<file path="config.mk">
export PLATFORM = asap7
export DESIGN_NAME = ring_phase_monitor
export DESIGN_NICKNAME = d
export VERILOG_FILES = /design/src/rtl/ring_pkg.sv /design/src/rtl/onehot_enc4.sv /design/src/rtl/ring_phase_monitor.sv
export SDC_FILE = /design/constraint.sdc
export NUM_CORES = 1
export LEC_CHECK = 0
export ABC_AREA = 0
export BUFFER_PORTS_ARGS = -buffer_cell BUFx2_ASAP7_75t_R
export CAP_MARGIN = 20
export CORE_ASPECT_RATIO = 2
export CORE_MARGIN = 0.75
export CORE_UTILIZATION = 56
export CORNER = TC
export CTS_CLUSTER_DIAMETER = 5
export DETAILED_ROUTE_END_ITERATION = 7
export PLACE_DENSITY = 0.8
export SYNTH_ARGS = -nofsm -noshare
export SYNTH_HDL_FRONTEND = slang
export SYNTH_SLANG_ARGS = --single-unit
</file>
<file path="constraint.sdc">
# times in ps, capacitances in fF
create_clock -name clk -period 305 [get_ports clk]
set_input_delay 45.75 -clock clk [delete_from_list [all_inputs] [get_ports clk]]
set_output_delay 45.75 -clock clk [all_outputs]
set_load 5 [all_outputs]
</file>
<file path="src/rtl/ring_pkg.sv">
// Shared types and helpers for the ring-counter phase monitor.
package ring_pkg;

  localparam int unsigned RING_W = 4;

  localparam logic [RING_W-1:0] HOME_ROT_RIGHT = 4'b1000;
  localparam logic [RING_W-1:0] HOME_ROT_LEFT  = 4'b0001;

  typedef enum logic [1:0] {
    SEARCH,
    LOCKING,
    LOCKED,
    FAULT
  } ring_state_e;

  // Expected next phase of the ring for the given rotation direction.
  function automatic logic [RING_W-1:0] ring_succ(input logic [RING_W-1:0] phase,
                                                  input logic              rot_left);
    return rot_left ? {phase[RING_W-2:0], phase[RING_W-1]}
                    : {phase[0], phase[RING_W-1:1]};
  endfunction

endpackage

</file>
<file path="src/rtl/onehot_enc4.sv">
// 4-bit one-hot to binary index encoder; valid only for exactly one set bit.
module onehot_enc4 (
  input  logic [3:0] onehot,
  output logic [1:0] idx,
  output logic       valid
);

  always_comb begin
    idx   = '0;
    valid = 1'b1;
    unique case (onehot)
      4'b0001: idx = 2'd0;
      4'b0010: idx = 2'd1;
      4'b0100: idx = 2'd2;
      4'b1000: idx = 2'd3;
      default: valid = 1'b0;
    endcase
  end

endmodule

</file>
<file path="src/rtl/ring_phase_monitor.sv">
// Checks a one-hot ring counter for legal rotation, locks onto it,
// counts revolutions and exposes the current phase as a binary index.
module ring_phase_monitor
  import ring_pkg::*;
#(
  parameter int unsigned LOCK_CYCLES = 4,
  parameter int unsigned REV_W       = 8,
  parameter bit          ROT_LEFT    = 1'b0
) (
  input  logic              clk,
  input  logic              rst_n,
  input  logic [3:0]        phase_i,
  input  logic              clr_i,
  output logic              locked_o,
  output logic              err_o,
  output logic              err_sticky_o,
  output logic [REV_W-1:0]  rev_cnt_o,
  output logic              rev_tick_o,
  output logic [1:0]        idx_o,
  output logic              idx_valid_o
);

  localparam int unsigned RUN_W = (LOCK_CYCLES > 1) ? $clog2(LOCK_CYCLES) : 1;
  localparam logic [RUN_W-1:0] RUN_LAST = RUN_W'(LOCK_CYCLES - 1);
  localparam logic [RING_W-1:0] HOME = ROT_LEFT ? HOME_ROT_LEFT : HOME_ROT_RIGHT;

  logic [RING_W-1:0] ph_q;
  logic [RING_W-1:0] ph_prev;
  ring_state_e       state;
  logic [RUN_W-1:0]  run;

  logic [1:0] enc_idx;
  logic       onehot;
  logic       legal;
  logic       home;
  logic       rev_inc;
  logic       lose_lock;

  always_ff @(posedge clk or negedge rst_n) begin
    if (!rst_n) begin
      ph_q    <= '0;
      ph_prev <= '0;
    end else begin
      ph_q    <= phase_i;
      ph_prev <= ph_q;
    end
  end

  onehot_enc4 u_enc (
    .onehot (ph_q),
    .idx    (enc_idx),
    .valid  (onehot)
  );

  always_comb begin
    legal     = onehot && (ph_q == ring_succ(ph_prev, ROT_LEFT));
    home      = (ph_q == HOME);
    rev_inc   = (state == LOCKED) && legal && home;
    lose_lock = (state == LOCKED) && !legal;
  end

  always_ff @(posedge clk or negedge rst_n) begin
    if (!rst_n) begin
      state        <= SEARCH;
      run          <= '0;
      locked_o     <= 1'b0;
      err_o        <= 1'b0;
      err_sticky_o <= 1'b0;
      rev_cnt_o    <= '0;
      rev_tick_o   <= 1'b0;
      idx_o        <= '0;
      idx_valid_o  <= 1'b0;
    end else begin
      locked_o <= 1'b0;
      err_o    <= 1'b0;
      unique case (state)
        SEARCH, FAULT: begin
          if (onehot) begin
            state <= LOCKING;
            run   <= '0;
          end else begin
            state <= SEARCH;
          end
        end
        LOCKING: begin
          if (legal) begin
            if (run == RUN_LAST) begin
              state    <= LOCKED;
              locked_o <= 1'b1;
            end else begin
              run <= run + 1'b1;
            end
          end else if (onehot) begin
            run <= '0;
          end else begin
            state <= SEARCH;
          end
        end
        LOCKED: begin
          if (legal) begin
            locked_o <= 1'b1;
          end else begin
            state <= FAULT;
            err_o <= 1'b1;
          end
        end
      endcase

      // A new error outranks a same-cycle clear.
      if (lose_lock)  err_sticky_o <= 1'b1;
      else if (clr_i) err_sticky_o <= 1'b0;

      // Clear outranks the increment, but the tick still reports it.
      rev_tick_o <= rev_inc;
      if (clr_i)        rev_cnt_o <= '0;
      else if (rev_inc) rev_cnt_o <= rev_cnt_o + REV_W'(1);

      idx_valid_o <= onehot;
      if (onehot) idx_o <= enc_idx;
    end
  end

endmodule

</file>
==> summary.txt, run 1 <==
Clock network
  – Clock transition at the registers of the reported paths: about 44 ps
  – Setup bufs post-CTS: 0
  – Worst skew pair latency: around 50 ps
  – Clock buffer count from CTS: 3
  – CTS tree: built
  – Max clock buf depth: 2
  – Root buffer cell: BUFx2
  – TritonCTS Sinks: 27
  – Htree depth: 1

Synth
  – Post-synth cell types: 28
  – Post-synth top cells: DFFASRHQNx1 (27), INVx1 (24), AO21x1 (10)
  – Avg Cell Area, Syn: ~0.15 um2
  – Commonest register cell after synthesis: DFFASRHQNx1
  – Most common cell in the netlist: DFFASRHQNx1
  – Seq/Total Area, Yosys: 53.1%
  – Post-Syn Area: just under 20 um2
  – Post-synth top area cell: DFFASRHQNx1
  – Post-synth top area share: 53.1%
  – Syn. warnings: 1
  – Top post-synthesis cells by area: DFFASRHQNx1 (53%), INVx1 (5.5%), AO21x1 (4.5%)
  – Async SR Flop Fraction: 100%
  – Yosys reg bits: 27
  – Post-synthesis cell count: 125

Die
  – Die ar.: between 50 and 60 um2
  – Chip width: around 5.6 um
  – Die height: approximately 9.8 um
  – Initial Utilization: 57.9%
  – Core area: 33.2 um2
  – IO Count: 22
  – Cell row count: 30

Routing
  – Wl on M2: approximately 93 um
  – Remaining antenna violation count: 0
  – Vias per inst: 5.17
  – DRT iter0 DRCs: 23
  – Via count: 1251
  – Wirelength per Cell: 1.25 um
  – M3 Routed Length: 181 um
  – M4 wire len: 19 um
  – Drt drc: 0
  – Drt total wl: roughly 300 um
  – DRT Pass-1 Iters: 2

Place
  – PortBufs: 21
  – Post-DP HPWL: 248 um
  – GPL Wtd Cong: about 0.53

STA
  – Final setup viols: 0
  – Final count of hold timing violations: 0
  – Final Cycle Share: 97.1%
  – RSZ-0062 raised after global routing: false
  – Worst slew pin tran: 112 ps
  – Max_slew headroom: 65.0%
  – Final setup skew: 5.15 ps
  – Slew Limit Fails: 0
  – Minimum clock period: 296 ps
  – F_max: 3380 MHz
  – Setup_tns: 0 ps

Hold path
  – Hold Path Class: in -> async

Pwr
  – Leak: approximately 16 nW
  – Design Power: 0.148 mW
  – Maximum vdd drop: 3.06 mV
  – Pwr dens: ~6100 nW/um2

Global route
  – Vias in the first global route: 1300
  – Grt total ovfl: 0
  – First-pass GRT wire length: 532 um
  – Total track usage: 7.61%
  – Pin count of the biggest net entering global routing: 28

Worst setup path
  – CP Data Arrival Time: between 300 and 400 ps
  – RR Startpoint: ph_q[1]$_DFF_PN0_
  – Crit path required time: 340 ps
  – Peak fanout along the critical path: 6
  – Reg2reg setup slack: roughly 9 ps
  – Critical Path Source Type: flop
  – Setup CP Type: reg -> reg
  – RR Endpoint: rev_cnt_o[2]$_DFFE_PN0P_
  – Worst r2r path cells: 7
  – Crit. End Element: flop

Status
  – Status: finished clean

Cells and area
  – Number of diodes: 0
  – Synthesis-to-layout area growth: 25.7%
  – NumNets Final: 190
  – Share of post-route cells with drive strength above 1: between 30% and 40%

Job
  – Maxcap violations: 0
cells by family after synthesis:
family / count (synthesis) / synth area share, %
AO/OA/AOI/OAI: 21 / 11.1
XOR/XNOR: 9 / 7.72
buffers and inverters: 30 / 9.24
flip-flops: 27 / 53.1
other: 1 / 0.227
AND/OR/NAND/NOR: 37 / 18.5
placed cells by master (no fill, tap or decap), types with 4 or more instances in the layout:
cell type and count:
INVx1 24, OR3x1 4, AND2x2 6, AO21x1 10, OR4x1 5, BUFx2 30, DFFASRHQNx1 27, NOR2x1 4
TIEHIx1 27, AND3x1 4, BUFx3 7, NAND2x1 6
critical path: stages (launching register included):
cell and delay [ps]:
DFFASRHQNx1 74, BUFx3 29, NAND3x1 17, OR4x1 46, BUFx3 26, OR4x1 40, XNOR2x2 30, AND2x2 19
layer usage:
metal	track usage, %	vias to the layer above	part of all wire (%)
M4	1.85	13	6.3
M6	0	0	0
M7	0	-	0
M1	-	482	-
M2	14.9	693	31
M5	2.20	0	2.6
M3	17.6	63	60
final cells by class:
| type | instances | area, um2 |
|---|---|---|
| inverters | 24 | 1.05 |
| clock buffers | 4 | 0.292 |
| fillers | 193 | 9.03 |
| multi-input cells | 67 | 7.20 |
| flip-flops and latches | 27 | 10.2 |
| tie cells | 27 | 1.18 |
| repair buffers | 33 | 2.51 |
| well taps | 60 | 1.75 |
power breakdown:
group | internal, mW | switching, mW
Sequential | 0.0719 | 0.00306
Clock | 0.0135 | 0.0294
Combinational | 0.0123 | 0.0181
worst max-delay path by stage:
| stage | start | endpoint | depth (start not counted) |
|---|---|---|---|
| 6_report | ph_q[1]$_DFF_PN0_ | rev_cnt_o[2]$_DFFE_PN0P_ | 7 |
| 5_1_grt | ph_q[1]$_DFF_PN0_ | rev_cnt_o[2]$_DFFE_PN0P_ | 7 |
| 4_1_cts | ph_q[1]$_DFF_PN0_ | rev_cnt_o[2]$_DFFE_PN0P_ | 7 |
| 3_5_place_dp | ph_q[1]$_DFF_PN0_ | rev_cnt_o[7]$_DFFE_PN0P_ | 6 |
| 3_3_place_gp | ph_q[1]$_DFF_PN0_ | rev_cnt_o[7]$_DFFE_PN0P_ | 6 |
| 2_1_floorplan | ph_q[2]$_DFF_PN0_ | rev_cnt_o[7]$_DFFE_PN0P_ | 6 |
sequential cells by signal, indices dropped and copies added, names as in the netlist:
register	count
state	2
err_o	1
locked_o	1
rev_tick_o	1
idx_valid_o	1
idx_o	2
rev_cnt_o	8
run	2
err_sticky_o	1
ph_prev	4
ph_q	4
per-stage QoR:
step	instance area [um2]	hold WS, ps	cells	util [%]	worst slack (ps)
after floorplan	20.4	24.6	151	-	11.5
after global placement	23.6	51.2	233	70.9	22.4
after detailed placement	23.6	51.4	233	70.9	17.3
after CTS	24.2	5.33	242	72.9	10.5
after global routing	24.2	0.490	242	72.9	5.03
final	24.2	4.10	242	72.9	8.80
timing repair:
action / 4_1_cts / 5_1_grt
hold endpoints to repair: 5 / 0
resized for setup: 0 / 0
hold buffers: 5 / 0
No activity file was read; power rests on OpenSTA's default activity.
==> run 2, diff against run 1 <==
PLACE_DENSITY = default   (was 0.8)
PLACE_DENSITY_LB_ADDON = 0.25   (was default)
==> summary.txt, run 2 (same netlist as run 1, synthesis figures left out) <==
Cells and area
  – Top Registers: rev_cnt_o: 8 flops, ph_prev: 4 flops, ph_q: 4 flops
  – Number of diodes: 0
  – Register bank with the most flops: rev_cnt_o
  – Share of post-route cells with drive strength above 1: between 30% and 40%
  – Commonest cells after routing, fill and taps aside: BUFx2 (31), DFFASRHQNx1 (27), TIEHIx1 (27)
  – Non-filler instance count after layout: 245
  – Most common cell after layout, fill and taps aside: BUFx2
  – Synthesis-to-layout area growth: 27.0%
  – NumNets Final: 193
  – Max reg flops: 8

Global route
  – Total track usage: just under 8%
  – Vias in the first global route: ~1300
  – M4 GRT Util: between 1.5 and 2%
  – Grt total ovfl: 0
  – First-pass GRT wire length: 536 um
  – Pin count of the biggest net entering global routing: 28
  – GR peak layer: M3
  – M3 usage: 17.6%
  – M2 usage: roughly 14%

Worst setup path
  – Setup CP Type: reg -> reg
  – Crit. End Element: flop
  – Worst r2r path cells: 6
  – Slowest-stage cell, CP: DFFASRHQNx1
  – Critical Path Source Type: flop
  – Crit path required time: 341 ps
  – Peak fanout along the critical path: 8
  – Crit path cell chain: BUFx3 -> XOR2x2 -> OA21x2 -> AO21x1 -> AND4x1 -> OA21x2
  – Cell mode on critical path: OA21x2
  – Crit path largest cell delay: between 70 and 80 ps
  – CP Data Arrival Time: ~340 ps

STA
  – Max_slew headroom: 62.7%
  – RSZ-0062 raised after global routing: false
  – Final count of hold timing violations: 2
  – Minimum clock period: 300 ps
  – Final Cycle Share: 98.4%
  – WHS: -0.162 ps
  – Worst slew pin tran: around 120 ps
  – Final setup skew: 5.89 ps
  – Slew Limit Fails: 0
  – Setup_tns: 0 ps
  – Final setup viols: 0
  – F_max: 3330 MHz
  – Worst setup margin: a little under 5 ps

Die
  – Chip width: 5.65 um
  – Core area: 33.2 um2
  – Initial Utilization: 57.9%
  – Die height: 9.79 um
  – Die ar.: around 55 um2
  – IO Count: 22
  – Cell row count: 30

Clock network
  – TritonCTS Sinks: 27
  – Htree depth: 1
  – CTS tree: built
  – Worst skew pair latency: roughly 52 ps
  – Post-CTS sizing: 0
  – Clock buffer count from CTS: 3
  – Setup bufs post-CTS: 0
  – Max clock buf depth: 2
  – Clock transition at the registers of the reported paths: 45 ps
  – Root buffer cell: BUFx2

Place
  – GPL Wtd Cong: 0.540
  – Dpl cells: 235
  – Pre-CTS setup slack: 11.6 ps
  – Post-DP HPWL: approximately 250 um
  – PortBufs: 21

Routing
  – Wirelength per Cell: 1.27 um
  – Drt total wl: 311 um
  – Drt drc: 0
  – Remaining antenna violation count: 0
  – DRT Pass-1 Iters: 2
  – Via count: between 1000 and 1500
  – Vias per inst: between 5 and 6
  – DRT iter0 DRCs: 24

Status
  – Failing checks: negative hold slack
  – Status: finished, violations left

Pwr
  – Pwr dens: 6120 nW/um2
  – Maximum vdd drop: 2.16 mV
  – Leak: around 16 nW

Job
  – Maxcap violations: 0

Hold path
  – Hold Path Class: in -> async
[run 2: layout make-up]
class / count / area (um2)
fill: 164 / 8.78
tap: 60 / 1.75
timing repair buffer: 36 / 2.76
multi-input combinational: 67 / 7.20
inverter: 24 / 1.05
tie: 27 / 1.18
sequential: 27 / 10.2
clock buffer: 4 / 0.292
[run 2: power breakdown]
part	internal [mW]	leakage (nW)	switching (mW)	total [mW]
clock	0.0135	0.273	0.0301	0.0436
combinational	0.0129	12.0	0.0183	0.0312
sequential	0.0719	4.25	0.00303	0.0749
[run 2: routing by layer]
layer,vias up,wire length (um)
M1,488,-
M2,704,94
M3,56,185
M4,20,16
M5,0,15
M6,0,0
M7,-,0
[run 2: final timing paths]
kind,start,to,slack (ps)
max in group asynchronous,rst_n,locked_o$_DFF_PN0_,269
min in group clk,phase_i[3],ph_q[3]$_DFF_PN0_,2
min,rst_n,ph_prev[3]$_DFF_PN0_,-0.2
min reg2reg,err_sticky_o$_DFFE_PN0P_,err_sticky_o$_DFFE_PN0P_,55
max,ph_q[0]$_DFF_PN0_,run[1]$_DFFE_PN0P_,5
max reg2reg,ph_q[0]$_DFF_PN0_,run[1]$_DFFE_PN0P_,5
[run 2: through the flow]
step / hold slack [ps] / utilization (%) / cell area, um2 / power, mW
finish: -0.162 / 73.6 / 24.5 / 0.150
global route: 1.20 / 73.6 / 24.5 / 0.155
CTS: 3.28 / 73.4 / 24.4 / 0.150
detailed placement: 51.3 / 71.4 / 23.7 / 0.108
global placement: 51.1 / 71.4 / 23.7 / 0.107
floorplan: 24.6 / - / 20.4 / 0.100
[run 2: what timing repair did]
action                                  CTS  global route
hold buffers                              5             1
endpoints found under the setup margin    0             3
hold endpoints to repair                  5             1
[run 2: critical path, delay by kind of cell, from the launching register on]
family,cells,cell delay (ps)
compound gates,3,91
flops,1,79
simple gates,1,46
xor+xnor,1,36
buf+inv,1,31
==> run 3, diff against run 2 <==
CORE_UTILIZATION = 35   (was 56)
==> summary.txt, run 3 (same netlist as run 1, synthesis figures left out) <==
Status
  – Status: finished clean

Cells and area
  – Most common cell after layout, fill and taps aside: BUFx2
  – Fin util: roughly 47%
  – Finished Cell Area: 25.1 um2
  – NumNets Final: 195
  – FILL cells: 304
  – Register bank with the most flops: rev_cnt_o
  – Number of diodes: 0
  – Synthesis-to-layout area growth: 30.2%
  – Share of post-route cells with drive strength above 1: 32.6%
  – Commonest cells after routing, fill and taps aside: BUFx2 (33), DFFASRHQNx1 (27), TIEHIx1 (27)
  – Max reg flops: 8
  – Top Registers: rev_cnt_o: 8 flops, ph_prev: 4 flops, ph_q: 4 flops

Clock network
  – Setup bufs post-CTS: 0
  – CTS tree: built
  – Worst skew pair latency: 52 ps
  – Htree depth: 1
  – Clock transition at the registers of the reported paths: 43 ps
  – Max clock buf depth: 2
  – Post-CTS sizing: 0
  – Clock buffer count from CTS: 3
  – Hold-fix buffer count after cts: 5
  – TritonCTS Sinks: 27
  – Root buffer cell: BUFx2

Place
  – GPL Wtd Cong: roughly 0.50
  – Post-DP HPWL: approximately 270 um
  – PortBufs: 21
  – Cell Area, Placed: about 24 um2
  – Pre-CTS setup slack: 18.8 ps

Worst setup path
  – Setup CP Type: reg -> reg
  – CP Data Arrival Time: approximately 330 ps
  – Peak fanout along the critical path: 5
  – Worst r2r path cells: 7
  – Crit path required time: between 300 and 400 ps
  – Critical Path Source Type: flop
  – Reg2reg setup slack: 14 ps
  – RR Startpoint: ph_q[2]$_DFF_PN0_
  – Crit. End Element: flop
  – RR Endpoint: rev_cnt_o[2]$_DFFE_PN0P_

Hold path
  – Hold Path Class: in -> async

Routing
  – Wl on M2: 103 um
  – DRT iter0 DRCs: 16
  – Drt total wl: 331 um
  – Vias per inst: 4.84
  – M3 Routed Length: 194 um
  – Wirelength per Cell: 1.26 um
  – Drt drc: 0
  – M4 wire len: approximately 15 um
  – DRT Pass-1 Iters: 2
  – Remaining antenna violation count: 0
  – Via count: 1273

STA
  – RSZ-0062 raised after global routing: false
  – Final count of hold timing violations: 0
  – Final Cycle Share: roughly 96%
  – F_max: 3430 MHz
  – Minimum clock period: roughly 290 ps
  – Worst setup margin: 13.6 ps
  – Worst slew pin tran: 120 ps
  – Final setup skew: just under 5 ps
  – WHS: 3.02 ps
  – Final setup viols: 0
  – Slew Limit Fails: 0
  – Setup_tns: 0 ps
  – Max_slew headroom: 62.5%

Global route
  – Vias in the first global route: 1349
  – First-pass GRT wire length: 566 um
  – Pin count of the biggest net entering global routing: 28
  – Grt total ovfl: 0
  – Total track usage: 5.58%

Job
  – Maxcap violations: 0

Die
  – Die height: 12.0 um
  – Cell row count: 38
  – Die ar.: about 81 um2
  – Chip width: just under 7 um
  – Core area: ~54 um2
  – Initial Utilization: 35.8%
  – IO Count: 22

Pwr
  – Leak: 16.6 nW
  – Maximum vdd drop: 2.83 mV
  – Pwr dens: ~6000 nW/um2
-- run 3: per-stage QoR --
stage | instances | total power, mW
floorplan | 151 | 0.100
global placement | 251 | 0.107
detailed placement | 251 | 0.108
CTS | 260 | 0.152
global route | 263 | 0.157
finish | 263 | 0.151
-- run 3: layer usage --
layer / track usage [%] / up-vias / part of all wire [%]
M1: - / 490 / -
M6: 0 / 0 / 0
M5: 3.07 / 0 / 5.4
M4: 1.15 / 17 / 4.5
M3: 12.6 / 44 / 59
M7: 0 / - / 0
M2: 9.98 / 722 / 31
-- run 3: cell type report --
type	instances	area, um2	share of cell area (%)
Inverter	24	1.05	4.19
Clock buffer	4	0.292	1.16
Tap cell	76	2.22	8.84
Multi-Input combinational cell	67	7.20	28.7
Sequential cell	27	10.2	40.8
Tie cell	27	1.18	4.71
Timing Repair Buffer	38	2.90	11.6
-- run 3: worst max-delay path, stage by stage, from the launching register on --
cell and delay [ps]:
DFFASRHQNx1 74, BUFx3 28, NAND3x1 14, OR4x1 47, BUFx3 27, OR4x1 39
XNOR2x2 29, AND2x2 19
-- run 3: worst max-delay path by stage --
| stage | start | endpoint | slack, ps | cells past startpoint |
|---|---|---|---|---|
| after CTS | ph_q[2]$_DFF_PN0_ | rev_cnt_o[7]$_DFFE_PN0P_ | 13 | 6 |
| after floorplan | ph_q[2]$_DFF_PN0_ | rev_cnt_o[7]$_DFFE_PN0P_ | 11 | 6 |
| after detailed placement | ph_q[2]$_DFF_PN0_ | rev_cnt_o[7]$_DFFE_PN0P_ | 19 | 6 |
| final | ph_q[2]$_DFF_PN0_ | rev_cnt_o[2]$_DFFE_PN0P_ | 14 | 7 |
| after global routing | ph_q[2]$_DFF_PN0_ | rev_cnt_o[7]$_DFFE_PN0P_ | 6 | 6 |
| after global placement | ph_q[2]$_DFF_PN0_ | rev_cnt_o[7]$_DFFE_PN0P_ | 21 | 6 |
-- run 3: where the power goes --
group	internal, mW	total (mW)	switching (mW)	leakage (nW)
Combinational	0.0134	0.0322	0.0187	12.0
Sequential	0.0719	0.0748	0.00285	4.25
Clock	0.0134	0.0436	0.0302	0.273
